--- config.mk ---
export PLATFORM = ihp-sg13g2
export DESIGN_NAME = load_store_unit
export DESIGN_NICKNAME = d
export VERILOG_FILES = /design/src/rtl/riscv_pkg.sv /design/src/rtl/lsu_load_align.sv /design/src/rtl/load_store_unit.sv
export SDC_FILE = /design/constraint.sdc
export NUM_CORES = 1
export LEC_CHECK = 0
export ABC_CLOCK_PERIOD_IN_PS = 3400
export BUFFER_PORTS_ARGS = -buffer_cell sg13g2_buf_2
export CAP_MARGIN = 10
export CORE_ASPECT_RATIO = 1.75
export CORE_MARGIN = 24
export CORE_UTILIZATION = 40
export CTS_CLUSTER_DIAMETER = 150
export DETAILED_ROUTE_END_ITERATION = 10
export GPL_TIMING_DRIVEN = 0
export SYNTH_ARGS = -nofsm -noshare
export SYNTH_HDL_FRONTEND = slang
export SYNTH_SLANG_ARGS = --single-unit
--- constraint.sdc ---
create_clock -name clk -period 3.4 [get_ports clk]
set_input_delay 0.17 -clock clk [delete_from_list [all_inputs] [get_ports clk]]
set_output_delay 0.17 -clock clk [all_outputs]
set_load 0.01 [all_outputs]
--- src/rtl/riscv_pkg.sv ---
// Shared decode constants and load/store unit types for the RISC-V core.
// Pure declarations: no latency; no backpressure.
// Store/load codes are shared with main_decoder.
package riscv_pkg;

    localparam logic [1:0] STORE_SB = 2'b00;
    localparam logic [1:0] STORE_SH = 2'b01;
    localparam logic [1:0] STORE_SW = 2'b10;

    localparam logic [2:0] LOAD_LB  = 3'b000;
    localparam logic [2:0] LOAD_LH  = 3'b001;
    localparam logic [2:0] LOAD_LW  = 3'b010;
    localparam logic [2:0] LOAD_LBU = 3'b100;
    localparam logic [2:0] LOAD_LHU = 3'b101;

    typedef enum logic [1:0] {
        IDLE,
        REQ,
        WAIT,
        DONE
    } lsu_state_t;

    // Everything about an accepted access that must stay stable until it finishes.
    typedef struct packed {
        logic        we;
        logic [2:0]  load;
        logic [1:0]  offset;
        logic [3:0]  be;
        logic [31:0] wdata;
    } lsu_req_t;

    function automatic logic access_misaligned(input logic       we,
                                               input logic [1:0] st,
                                               input logic [2:0] ld,
                                               input logic [1:0] off);
        logic bad;
        bad = 1'b1;
        if (we) begin
            case (st)
                STORE_SB: bad = 1'b0;
                STORE_SH: bad = off[0];
                STORE_SW: bad = (off != 2'b00);
                default:  bad = 1'b1;
            endcase
        end else begin
            case (ld)
                LOAD_LB, LOAD_LBU: bad = 1'b0;
                LOAD_LH, LOAD_LHU: bad = off[0];
                LOAD_LW:           bad = (off != 2'b00);
                default:           bad = 1'b1;
            endcase
        end
        return bad;
    endfunction

    // Size field is bits [1:0] of either code: 00 byte, 01 half, 10 word.
    function automatic logic [3:0] access_be(input logic [1:0] size, input logic [1:0] off);
        logic [3:0] be;
        case (size)
            2'b00:   be = 4'b0001 << off;
            2'b01:   be = 4'b0011 << off;
            default: be = 4'b1111;
        endcase
        return be;
    endfunction

    function automatic logic [31:0] store_wdata(input logic [1:0] st, input logic [31:0] wd);
        logic [31:0] d;
        case (st)
            STORE_SB: d = {4{wd[7:0]}};
            STORE_SH: d = {2{wd[15:0]}};
            default:  d = wd;
        endcase
        return d;
    endfunction

endpackage

--- src/rtl/lsu_load_align.sv ---
// Load lane select and sign/zero extension of a memory read word.
// Purely combinational, zero latency.
// No flow control; the caller qualifies the result with its own valid.
module lsu_load_align
    import riscv_pkg::*;
(
    input  logic [31:0] rdata,
    input  logic [1:0]  offset,
    input  logic [2:0]  load,
    output logic [31:0] data
);

    logic [7:0]  lane_b;
    logic [15:0] lane_h;

    always_comb begin
        lane_b = rdata[7:0];
        case (offset)
            2'd0: lane_b = rdata[7:0];
            2'd1: lane_b = rdata[15:8];
            2'd2: lane_b = rdata[23:16];
            2'd3: lane_b = rdata[31:24];
            default: lane_b = rdata[7:0];
        endcase

        lane_h = offset[1] ? rdata[31:16] : rdata[15:0];

        case (load)
            LOAD_LB:  data = {{24{lane_b[7]}}, lane_b};
            LOAD_LBU: data = {24'h0, lane_b};
            LOAD_LH:  data = {{16{lane_h[15]}}, lane_h};
            LOAD_LHU: data = {16'h0, lane_h};
            LOAD_LW:  data = rdata;
            default:  data = 32'h0;
        endcase
    end

endmodule

--- src/rtl/load_store_unit.sv ---
// Data-memory access engine: sequences one load/store per instruction onto the dmem bus.
// Latency: store done 2 cycles after accept, load 3 (best case); bus_err after TIMEOUT cycles.
// Backpressure: holds dmem_req until dmem_gnt and stalls the pipeline until the done cycle.
module load_store_unit
    import riscv_pkg::*;
#(
    parameter int ADDR_W  = 32,
    parameter int TIMEOUT = 255
) (
    input  logic              clk,
    input  logic              reset,
    input  logic              lsu_valid,
    input  logic              lsu_we,
    input  logic [1:0]        store,
    input  logic [2:0]        load,
    input  logic [ADDR_W-1:0] addr,
    input  logic [31:0]       wdata,
    output logic              stall,
    output logic              done,
    output logic [31:0]       load_data,
    output logic              misaligned,
    output logic              bus_err,
    output logic              dmem_req,
    output logic              dmem_we,
    output logic [ADDR_W-1:0] dmem_addr,
    output logic [3:0]        dmem_be,
    output logic [31:0]       dmem_wdata,
    input  logic              dmem_gnt,
    input  logic              dmem_rvalid,
    input  logic [31:0]       dmem_rdata
);

    // Counter holds the number of REQ+WAIT cycles already spent before this one.
    localparam logic [7:0] CNT_LAST = 8'(TIMEOUT - 1);

    lsu_state_t  state;
    lsu_req_t    req_q;
    lsu_req_t    next_req;
    logic [7:0]  cnt;
    logic        aligned;
    logic        expired;
    logic [31:0] ext_data;

    assign aligned = !access_misaligned(lsu_we, store, load, addr[1:0]);
    assign expired = (cnt >= CNT_LAST);

    always_comb begin
        next_req        = '0;
        next_req.we     = lsu_we;
        next_req.load   = load;
        next_req.offset = addr[1:0];
        next_req.be     = access_be(lsu_we ? store : load[1:0], addr[1:0]);
        next_req.wdata  = store_wdata(store, wdata);
    end

    assign stall = !reset && (((state == IDLE) && lsu_valid && aligned) ||
                              (state == REQ) || (state == WAIT));

    assign dmem_we    = req_q.we;
    assign dmem_be    = req_q.be;
    assign dmem_wdata = req_q.wdata;

    lsu_load_align u_load_align (
        .rdata  (dmem_rdata),
        .offset (req_q.offset),
        .load   (req_q.load),
        .data   (ext_data)
    );

    always_ff @(posedge clk or posedge reset) begin
        if (reset) begin
            state      <= IDLE;
            req_q      <= '0;
            cnt        <= '0;
            dmem_req   <= 1'b0;
            dmem_addr  <= '0;
            done       <= 1'b0;
            misaligned <= 1'b0;
            bus_err    <= 1'b0;
            load_data  <= '0;
        end else begin
            done       <= 1'b0;
            misaligned <= 1'b0;
            bus_err    <= 1'b0;
            case (state)
                IDLE: begin
                    if (lsu_valid) begin
                        if (aligned) begin
                            req_q     <= next_req;
                            dmem_addr <= {addr[ADDR_W-1:2], 2'b00};
                            dmem_req  <= 1'b1;
                            cnt       <= '0;
                            state     <= REQ;
                        end else begin
                            misaligned <= 1'b1;
                        end
                    end
                end
                REQ: begin
                    cnt <= cnt + 8'd1;
                    // A grant on the expiry cycle still counts as accepted.
                    if (dmem_gnt) begin
                        dmem_req <= 1'b0;
                        if (req_q.we) begin
                            done  <= 1'b1;
                            state <= DONE;
                        end else begin
                            state <= WAIT;
                        end
                    end else if (expired) begin
                        dmem_req  <= 1'b0;
                        done      <= 1'b1;
                        bus_err   <= 1'b1;
                        load_data <= '0;
                        state     <= DONE;
                    end
                end
                WAIT: begin
                    cnt <= cnt + 8'd1;
                    if (dmem_rvalid) begin
                        load_data <= ext_data;
                        done      <= 1'b1;
                        state     <= DONE;
                    end else if (expired) begin
                        done      <= 1'b1;
                        bus_err   <= 1'b1;
                        load_data <= '0;
                        state     <= DONE;
                    end
                end
                DONE: state <= IDLE;
                default: state <= IDLE;
            endcase
        end
    end

endmodule
==> summary.txt, run 1 <==
Required @ worst endpoint: 3.64 ns
cell mode on critical path: buf_1
initial antenna violation count: 0
drt drc: 0
Seq pwr share: 41.9%
Psw: 1670 µW
CP Max Fanout: 8
DP Wirelength: 24600 µm
Static Leak: 0.909 µW
Hold WC Path Type: primary input to flop
CORE AREA: 27800 µm²
post-route ant nets: 0
CTS buffer count: 49
highest-delay cell along the critical path: buf_1
cell family with most CP delay: buffers and inverters
syn_area_per_cell: 19.5 µm²
max-fanout violation count: 1
Die X: 175 µm
share of cells above drive strength 1: 33.5%
Int Pwr: 5100 µW
IO Count: 213
#FFs+latches synth: 118
CTS clk-pin slew, worst paths: 0.03 ns
Die Span Y: 270 µm
Peak VDD IR: 6.44 mV
fillers: 1444
largest net degree at the start of global routing: 17
drt total wl: 30700 µm
Buf/Inv on CP: 6
routed vias/inst: 6.01
gr ovfl total: 0
commonest non-fill, non-tap cell in the layout: buf_2
Post-Syn Instances: 577
CP endpoint kind: flop
Tot Pwr: 6770 µW
Tcrit/Tclk final: 64.5%
most frequent cells in the layout: 218 x buf_2, 118 x dfrbpq_1, 97 x buf_1
type of the worst setup path: flop to flop
CTS Buffer Depth: 3
CTS Root Cell: buf_8
failing checks: fanout limit
FF+latch area: 5780 µm²
YS warnings: 1
ant diodes: 0
level count of the clock H-tree: 5
Final Max Slew Viols: 0
DIE AREA: 47200 µm²
global-route usage over all layers: 8.72%
PortBufs: 208
WP data arrival: 2.44 ns
post-route insts no fill: 930
RSZ-0062 raised after global routing: false
final critical-path setup slack: 1.21 ns
Worst-Margin Slew: 0.566 ns
GP Congestion: 0.610
power per cell area: 433 nW/µm²
Max Freq: 0.456 GHz
CP Launch Type: flop
part of the power in the clock network: 29.0%
Final #Nets: 1029
Comb power frac: 29.1%
clock sink count: 118
sw frac: 24.7%
CP cell instances: buf_16, buf_1, nor2_1, nand2_1, nor3_2, buf_8, buf_1, buf_16, buf_1, mux2_1
first-pass GRT wire length: 45400 µm
CP peak stage delay: 0.44 ns
placed cell count: 838
top_reg_cell synth: dfrbpq_1
Starting Density: 40.6%
setup_tns: 0 ns
row cnt: 58
count of cell types in the netlist: 36
drt pass-1 iters: 4
Max Cap Viol: 0
Fin. Hold Viols: 0
CTS tree: done
outcome: complete, but fails checks
tapcell count: 0
Rel. slew slack: 77.4%
# setup viols final: 0
synthesized area: 11300 µm²
post-layout min period: 2.19 ns
area occupied by multi-input gates: 4320 µm²
area delta synth->final: 38.8%
Initial DRC Count: 356
sequential element share of the synthesized area: 51.3%
Place WS: 1.20 ns
Final Skew: 0.00523 ns
latest clock arrival within the worst-skew pair: 0.36 ns
routed vias: 5589
wire per inst: 33.0 µm
vias in the first global route: 5792
-- per-layer routing --
metal	up-vias	GRT usage, %	wire (µm)
Metal5	-	0	0
Metal4	0	0.103	1090
Metal3	168	13.5	13700
Metal2	2633	22.2	15900
Metal1	2788	-	-
-- worst reg2reg max path, stage by stage (launching register included) --
cell and delay (ns):
dfrbpq_1 0.20, buf_16 0.09, buf_1 0.15, nor2_1 0.17
nand2_1 0.13, nor3_2 0.11, buf_8 0.11, buf_1 0.44
buf_16 0.20, buf_1 0.26, mux2_1 0.23
-- repair_timing --
item	CTS	global route
hold endpoints to repair	32	1
hold buffers	32	1
setup buffers	0	0
gates resized for setup	0	0
-- final cells by class --
class	instances	area share, %
clock buffers	49	9.62
plain buffers	80	7.03
clock inverters	10	0.348
repair buffers	293	17.9
inverters	12	0.418
multi-input cells	366	27.6
flip-flops and latches	118	37.0
tie cells	2	0.0928
-- cell families after synthesis --
logic type / after synthesis / share of synthesized area, %
muxes: 81 / 14.3
DFF: 118 / 51.3
buffers and inverters: 92 / 10.3
AOI/OAI and AO/OA: 146 / 13.2
xor gates and xnor gates: 3 / 0.386
other: 1 / 0.0644
and+or+nand+nor: 136 / 10.4
-- cell usage after synthesis (2+ instances only) --
library cell	n	area share, %
buf_8	8	1.7
nor3_2	2	0.29
a21oi_2	12	1.5
mux4_1	7	2.4
nor3_1	5	0.40
xor2_1	2	0.26
or2_1	3	0.24
buf_2	10	0.80
a21oi_1	56	4.5
buf_1	45	2.9
nor2b_1	16	1.3
nand3_1	7	0.56
and4_1	3	0.39
a22oi_1	11	1.1
nor2_1	23	1.5
and2_1	14	1.1
nand2_1	47	3.0
nor4_2	2	0.39
inv_1	12	0.58
nand2b_1	8	0.64
a21o_1	8	0.90
buf_16	8	3.2
dfrbpq_1	118	51
buf_4	9	1.2
o21ai_1	50	4.0
a221oi_1	9	1.2
mux2_1	73	12
-- through the flow --
stage / area, µm² / hold WS (ns) / util, %
after floorplan: 11300 / 0.266 / -
after global placement: 13200 / 0.274 / 47.4
after detailed placement: 13500 / 0.275 / 48.8
after CTS: 15600 / 0.00801 / 56.2
after global routing: 15600 / 0.00235 / 56.3
final: 15600 / 0.0244 / 56.3
-- final timing paths --
path	start	endpoint	slack (ns)	cells past startpoint
min	wdata[4]	dmem_wdata[4]$_DFFE_PP0P_	0.02	2
max reg2reg	state[1]$_DFFE_PP0P_	dmem_wdata[12]$_DFFE_PP0P_	1.21	10
max in group asynchronous	reset	dmem_addr[29]$_DFFE_PP0P_	2.43	6
min in group asynchronous	reset	dmem_wdata[26]$_DFFE_PP0P_	0.24	3
max	state[1]$_DFFE_PP0P_	dmem_wdata[12]$_DFFE_PP0P_	1.21	10
min reg2reg	load_data[9]$_DFFE_PP0P_	load_data[9]$_DFFE_PP0P_	0.28	2
-- state kept, by name, indices dropped and copies added (netlist names) --
register	count
dmem_wdata	32
load_data	32
dmem_addr	30
cnt	8
req_q	5
dmem_be	4
state	2
bus_err	1
dmem_req	1
dmem_we	1
done	1
misaligned	1
-- power by group through the flow --
stage	registers, µW	logic (µW)	clock network [µW]
floorplan	2870	1140	0
global placement	2850	1860	0
detailed placement	2840	1960	0
CTS	2850	1980	1980
global route	2880	2130	2060
finish	2840	1970	1960
Note: power is estimated with default switching activity, not from simulation.
==> run 2: changes to the inputs <==
- ABC_CLOCK_PERIOD_IN_PS: 3400 -> 2200
- clock period: 3.4 -> 2.2 ns (I/O delays scaled with it)
==> summary.txt, run 2 (synthesis gave the netlist of run 1 again) <==
GP Congestion: 0.607 (was 0.610)
CTS buffer count: 49 (unchanged)
failing checks: fanout limit (unchanged)
row cnt: 58 (unchanged)
CP cell instances: buf_16, buf_1, nor2_1, nand2_1, nor3_2, buf_8, buf_2, buf_16, buf_1, mux2_1 (was buf_16, buf_1, nor2_1, nand2_1, nor3_2, buf_8, buf_1, buf_16, buf_1, mux2_1)
RSZ-0062 raised after global routing: false (unchanged)
first-pass GRT wire length: 46700 µm (was 45400 µm)
wire per inst: 33.5 µm (was 33.0 µm)
CTS Buffer Depth: 3 (unchanged)
most frequent cells in the layout: 219 x buf_2, 118 x dfrbpq_1, 97 x buf_1 (was 218 x buf_2, 118 x dfrbpq_1, 97 x buf_1)
Hold WC Path Type: primary input to flop (unchanged)
# setup viols final: 0 (unchanged)
DIE AREA: 47200 µm² (unchanged)
Die X: 175 µm (unchanged)
Max Cap Viol: 0 (unchanged)
outcome: complete, but fails checks (unchanged)
DP Wirelength: 24700 µm (was 24600 µm)
initial antenna violation count: 0 (unchanged)
CP endpoint kind: flop (unchanged)
CTS tree: done (unchanged)
cell family with most CP delay: buffers and inverters (unchanged)
Static Leak: 0.873 µW (was 0.909 µW)
max-fanout violation count: 1 (unchanged)
highest-delay cell along the critical path: buf_2 (was buf_1)
WHS: 0.0187 ns (was 0.0244 ns)
CP Launch Type: flop (unchanged)
Final Skew: 0.00784 ns (was 0.00523 ns)
IO Count: 213 (unchanged)
CORE AREA: 27800 µm² (unchanged)
largest net degree at the start of global routing: 17 (unchanged)
tapcell count: 0 (unchanged)
CTS Root Cell: buf_8 (unchanged)
Fin. Hold Viols: 0 (unchanged)
setup bufs post-CTS: 0 (unchanged)
post-route ant nets: 0 (unchanged)
Place WS: 0.0363 ns (was 1.20 ns)
routed vias: 5876 (was 5589)
Starting Density: 40.6% (unchanged)
area delta synth->final: 46.2% (was 38.8%)
Required @ worst endpoint: 2.44 ns (was 3.64 ns)
PortBufs: 208 (unchanged)
Buf/Inv on CP: 6 (unchanged)
post-layout min period: 1.92 ns (was 2.19 ns)
ant diodes: 0 (unchanged)
Die Span Y: 270 µm (unchanged)
CP Max Fanout: 8 (unchanged)
Initial DRC Count: 372 (was 356)
share of cells above drive strength 1: 32.0% (was 33.5%)
setup_tns: 0 ns (unchanged)
drt pass-1 iters: 4 (unchanged)
CP peak stage delay: 0.26 ns (was 0.44 ns)
power per cell area: 645 nW/µm² (was 433 nW/µm²)
Final Max Slew Viols: 0 (unchanged)
Peak VDD IR: 16.6 mV (was 6.44 mV)
Worst-Margin Slew: 0.355 ns (was 0.566 ns)
Final #Nets: 1081 (was 1029)
routed vias/inst: 5.98 (was 6.01)
latest clock arrival within the worst-skew pair: 0.37 ns (was 0.36 ns)
placed cell count: 839 (was 838)
post-route insts no fill: 982 (was 930)
type of the worst setup path: flop to flop (unchanged)
gr ovfl total: 0 (unchanged)
vias in the first global route: 5962 (was 5792)
global-route usage over all layers: 9.05% (was 8.72%)
WP data arrival: 2.16 ns (was 2.44 ns)
Rel. slew slack: 85.8% (was 77.4%)
drt total wl: 32900 µm (was 30700 µm)
clock sink count: 118 (unchanged)
final critical-path setup slack: 0.278 ns (was 1.21 ns)
drt drc: 0 (unchanged)
commonest non-fill, non-tap cell in the layout: buf_2 (unchanged)
Max Freq: 0.520 GHz (was 0.456 GHz)
CTS clk-pin slew, worst paths: 0.02 ns (was 0.03 ns)
level count of the clock H-tree: 5 (unchanged)
Tcrit/Tclk final: 87.4% (was 64.5%)
[run 2: cell count changes in the layout (fill, tap and decap cells not counted), sizes merged]
cell | previous run | this run
buf | 389 | 390
dlygate4sd3 | 33 | 84
[run 2: per-layer routing]
metal / routed length (µm) / global-route usage, % / vias up
Metal2: 17400 / 23.3 / 2801
Metal1: - / - / 2886
Metal5: 16 / 0 / -
Metal4: 1040 / 0.169 / 2
Metal3: 14400 / 13.8 / 187
[run 2: what timing repair did]
item                       in CTS  in global routing
setup endpoints to repair       0                 32
hold buffers                   68                 16
hold endpoints to repair       69                 13
gates resized for setup         0                  1
[run 2: cell type report]
cell class | instances | area (µm²)
Buffer | 80 | 1100
Clock buffer | 49 | 1500
Clock inverter | 10 | 54.4
Fill cell | 1381 | 11300
Inverter | 12 | 67.1
Multi-Input combinational cell | 366 | 4320
Sequential cell | 118 | 5780
Tie cell | 2 | 14.5
Timing Repair Buffer | 345 | 3650
[run 2: path summary, 6_finish.rpt]
kind	from	endpoint	slack, ns	depth (start not counted)
max	state[1]$_DFFE_PP0P_	dmem_addr[22]$_DFFE_PP0P_	0.28	10
max in group asynchronous	reset	dmem_addr[3]$_DFFE_PP0P_	1.19	7
max reg2reg	state[1]$_DFFE_PP0P_	dmem_addr[22]$_DFFE_PP0P_	0.28	10
min	wdata[18]	dmem_wdata[18]$_DFFE_PP0P_	0.02	4
min in group asynchronous	reset	load_data[17]$_DFFE_PP0P_	0.29	4
min reg2reg	load_data[12]$_DFFE_PP0P_	load_data[12]$_DFFE_PP0P_	0.29	2
[run 2: through the flow]
stage	power, µW	cell area [µm²]	util (%)
after global routing	11100	16500	59.3
after global placement	7250	13200	47.4
after floorplan	6190	11300	-
after CTS	10600	16200	58.4
final	10600	16500	59.3
after detailed placement	7420	13600	48.8
[run 2: tightest hold or removal path: cells and delay by family]
kind,cells,cell delay (ns)
buffers and inverters,1,0.06
AOI/OAI and AO/OA,2,0.11
and+or+nand+nor,1,0.07
[run 2: power by group]
part / switching, µW / internal [µW]
clock network: 889 / 2170
logic: 1450 / 1720
registers: 322 / 4080
==> run 3: changes to the inputs <==
- PLACE_DENSITY: not set -> 0.65
- SETUP_SLACK_MARGIN: not set -> 0.4
- SYNTH_HIERARCHICAL: not set -> 1
==> summary.txt, run 3 <==
level count of the clock H-tree: 5 (unchanged)
Tot Pwr: 10600 µW (about the same)
Routed Metal4 length: 1090 µm (was 1040 µm)
IO Count: 213 (unchanged)
RSZ-0062 raised after global routing: false (unchanged)
setup_tns: 0 ns (unchanged)
drt total wl: 31100 µm (was 32900 µm)
worst r2r dst: dmem_addr[14]$_DFFE_PP0P_ (was dmem_addr[22]$_DFFE_PP0P_)
PortBufs: 207 (was 208)
most frequent cells in the layout: 220 x buf_2, 118 x dfrbpq_1, 94 x mux2_1 (was 219 x buf_2, 118 x dfrbpq_1, 97 x buf_1)
top post-synthesis cells by area: dfrbpq_1 52%, mux2_1 15%, a21o_1 3.9% (was dfrbpq_1 51%, mux2_1 12%, a21oi_1 4.5%)
r2r startpoint: state[0]$_DFFE_PP0P_ (was state[1]$_DFFE_PP0P_)
initial antenna violation count: 0 (unchanged)
routed vias: 5668 (was 5876)
Starting Density: 40.9% (was 40.6%)
Hold WC Path Type: primary input to flop (unchanged)
clock sink count: 118 (unchanged)
commonest non-fill, non-tap cell in the layout: buf_2 (unchanged)
outcome: complete, but fails checks (unchanged)
first-pass GRT wire length: 45300 µm (was 46700 µm)
routed vias/inst: 6.02 (was 5.98)
gr ovfl total: 0 (unchanged)
synthesized area: 11100 µm² (was 11300 µm²)
tapcell count: 0 (unchanged)
Final #Nets: 1041 (was 1081)
FF+latch area: 5780 µm² (unchanged)
count of cell types in the netlist: 34 (was 36)
Rel. slew slack: 83.5% (was 85.8%)
CTS Buffer Depth: 3 (unchanged)
most common cell in the netlist: dfrbpq_1 (unchanged)
CORE AREA: 27100 µm² (was 27800 µm²)
Metal2 wire length: 16100 µm (was 17400 µm)
area occupied by multi-input gates: 4260 µm² (was 4320 µm²)
drt drc: 0 (unchanged)
Final Skew: 0.0124 ns (was 0.00784 ns)
synth cell count leaders: 118 x dfrbpq_1, 94 x mux2_1, 47 x o21ai_1, 46 x buf_1, 37 x and2_1 (was 118 x dfrbpq_1, 73 x mux2_1, 56 x a21oi_1, 50 x o21ai_1, 47 x nand2_1)
Static Leak: 0.861 µW (was 0.873 µW)
max-fanout violation count: 1 (unchanged)
post-route ant nets: 0 (unchanged)
YS warnings: 4 (was 1)
CTS clk-pin slew, worst paths: 0.02 ns (about the same)
Die Span Y: 268 µm (was 270 µm)
largest net degree at the start of global routing: 17 (unchanged)
Peak VDD IR: 9.43 mV (was 16.6 mV)
Final Max Slew Viols: 0 (unchanged)
Post-Syn Instances: 577 (unchanged)
share of cells above drive strength 1: 31.6% (was 32.0%)
Tcrit/Tclk final: 72.7% (was 87.4%)
failing checks: fanout limit (unchanged)
Hold EP: bus_err$_DFF_PP0_ (was dmem_wdata[18]$_DFFE_PP0P_)
DIE AREA: 46600 µm² (was 47200 µm²)
CTS buffer count: 49 (unchanged)
GP Congestion: 0.595 (was 0.607)
worst-case reg-to-reg path depth: 8 (was 10)
Die X: 174 µm (was 175 µm)
# setup viols final: 0 (unchanged)
largest area contributor in the netlist: dfrbpq_1 (unchanged)
CP Launch Type: primary input (was flop)
CP Max Fanout: 8 (unchanged)
HP Start: dmem_gnt (was wdata[18])
row cnt: 57 (was 58)
#FFs+latches synth: 118 (unchanged)
Max Freq: 0.626 GHz (was 0.520 GHz)
CTS Root Cell: buf_8 (unchanged)
power per cell area: 676 nW/µm² (was 645 nW/µm²)
latest clock arrival within the worst-skew pair: 0.37 ns (about the same)
Reg2Reg Setup Slack: 0.61 ns (was 0.28 ns)
DP Wirelength: 24600 µm (was 24700 µm)
Fin. Hold Viols: 0 (unchanged)
share of the synthesized area in the top cell type: 52.2% (was 51.3%)
syn_area_per_cell: 19.2 µm² (was 19.5 µm²)
area delta synth->final: 41.6% (was 46.2%)
placed cell count: 833 (was 839)
fillers: 1385 (was 1381)
post-layout min period: 1.60 ns (was 1.92 ns)
ant diodes: 0 (unchanged)
WP data arrival: 1.84 ns (was 2.16 ns)
Initial DRC Count: 346 (was 372)
WHS: 0.0227 ns (was 0.0187 ns)
Max Cap Viol: 0 (unchanged)
type of the worst setup path: primary input to flop (was flop to flop)
drt pass-1 iters: 4 (unchanged)
CTS tree: done (unchanged)
CP endpoint kind: flop (unchanged)
post-route insts no fill: 942 (was 982)
Metal3 wire len: 13900 µm (was 14400 µm)
top_reg_cell synth: dfrbpq_1 (unchanged)
global-route usage over all layers: 8.78% (was 9.05%)
vias in the first global route: 5870 (was 5962)
setup bufs post-CTS: 0 (unchanged)
Worst-Margin Slew: 0.415 ns (was 0.355 ns)
wire per inst: 33.0 µm (was 33.5 µm)
Required @ worst endpoint: 2.44 ns (about the same)
sequential element share of the synthesized area: 52.2% (was 51.3%)
Hold Path Depth: 4 (unchanged)
-- run 3: cell type report --
type	instances	area share (%)
clock buffers	49	9.58
flip-flops and latches	118	36.8
plain buffers	74	5.38
repair buffers	305	19.4
inverters	35	1.23
tie cells	2	0.0925
clock inverters	10	0.347
multi-input cells	349	27.2
-- run 3: how the worst max path moves through the flow --
| stage | startpoint | to | cells past startpoint | slack, ns |
|---|---|---|---|---|
| 6_report | load[2] | dmem_addr[14]$_DFFE_PP0P_ | 10 | 0.60 |
| 3_3_place_gp | reset | dmem_addr[5]$_DFFE_PP0P_ | 2 | 0.37 |
| 5_1_grt | load[2] | dmem_addr[11]$_DFFE_PP0P_ | 10 | 0.49 |
| 2_1_floorplan | reset | bus_err$_DFF_PP0_ | 1 | 0.85 |
| 4_1_cts | state[1]$_DFFE_PP0P_ | dmem_wdata[10]$_DFFE_PP0P_ | 8 | 0.43 |
| 3_5_place_dp | addr[0] | dmem_wdata[10]$_DFFE_PP0P_ | 10 | 0.11 |
-- run 3: report_power, final --
group / switching [µW] / total (µW) / internal, µW
Clock: 862 / 3030 / 2160
Combinational: 1430 / 3010 / 1580
Sequential: 349 / 4580 / 4230
Total: 2640 / 10600 / 7970
-- run 3: critical path, stage by stage --
cell	delay, ns
dlygate4sd3_1	0.37
buf_2	0.09
nor4_2	0.18
nor3_2	0.10
nor3_2	0.15
buf_8	0.12
buf_4	0.17
buf_16	0.11
buf_1	0.21
mux2_1	0.22
-- run 3: cell families (layout without fill, tap and decap cells) --
logic type,Yosys count,in the layout,synth area share [%]
buf+inv,109,473,9.33
other cells,1,2,0.0655
flops,118,118,52.2
simple gates,123,123,10.2
mux,94,94,15.4
compound gates,124,124,11.8
xor+xnor,8,8,1.05
-- run 3: through the flow --
stage	utilization, %	setup WS [ns]	cell area [µm²]
after floorplan	-	0.848	11100
after global placement	47.9	0.366	13000
after detailed placement	49.2	0.108	13300
after CTS	57.6	0.431	15600
after global routing	57.9	0.487	15700
final	57.9	0.602	15700
-- run 3: what timing repair did --
| item | CTS | global route |
|---|---|---|
| setup endpoints to repair | 25 | 13 |
| hold buffers | 44 | 5 |
| endpoints found under the hold margin | 48 | 5 |
| resized for setup | 1 | 2 |
-- run 3: metal layers --
metal   track usage (%)  up-vias  share of wire, %
Metal5                0        -             0.061
Metal4           0.0379        3               3.5
Metal3             13.6      175                45
Metal2             22.4     2729                52
Metal1                -     2761                 -
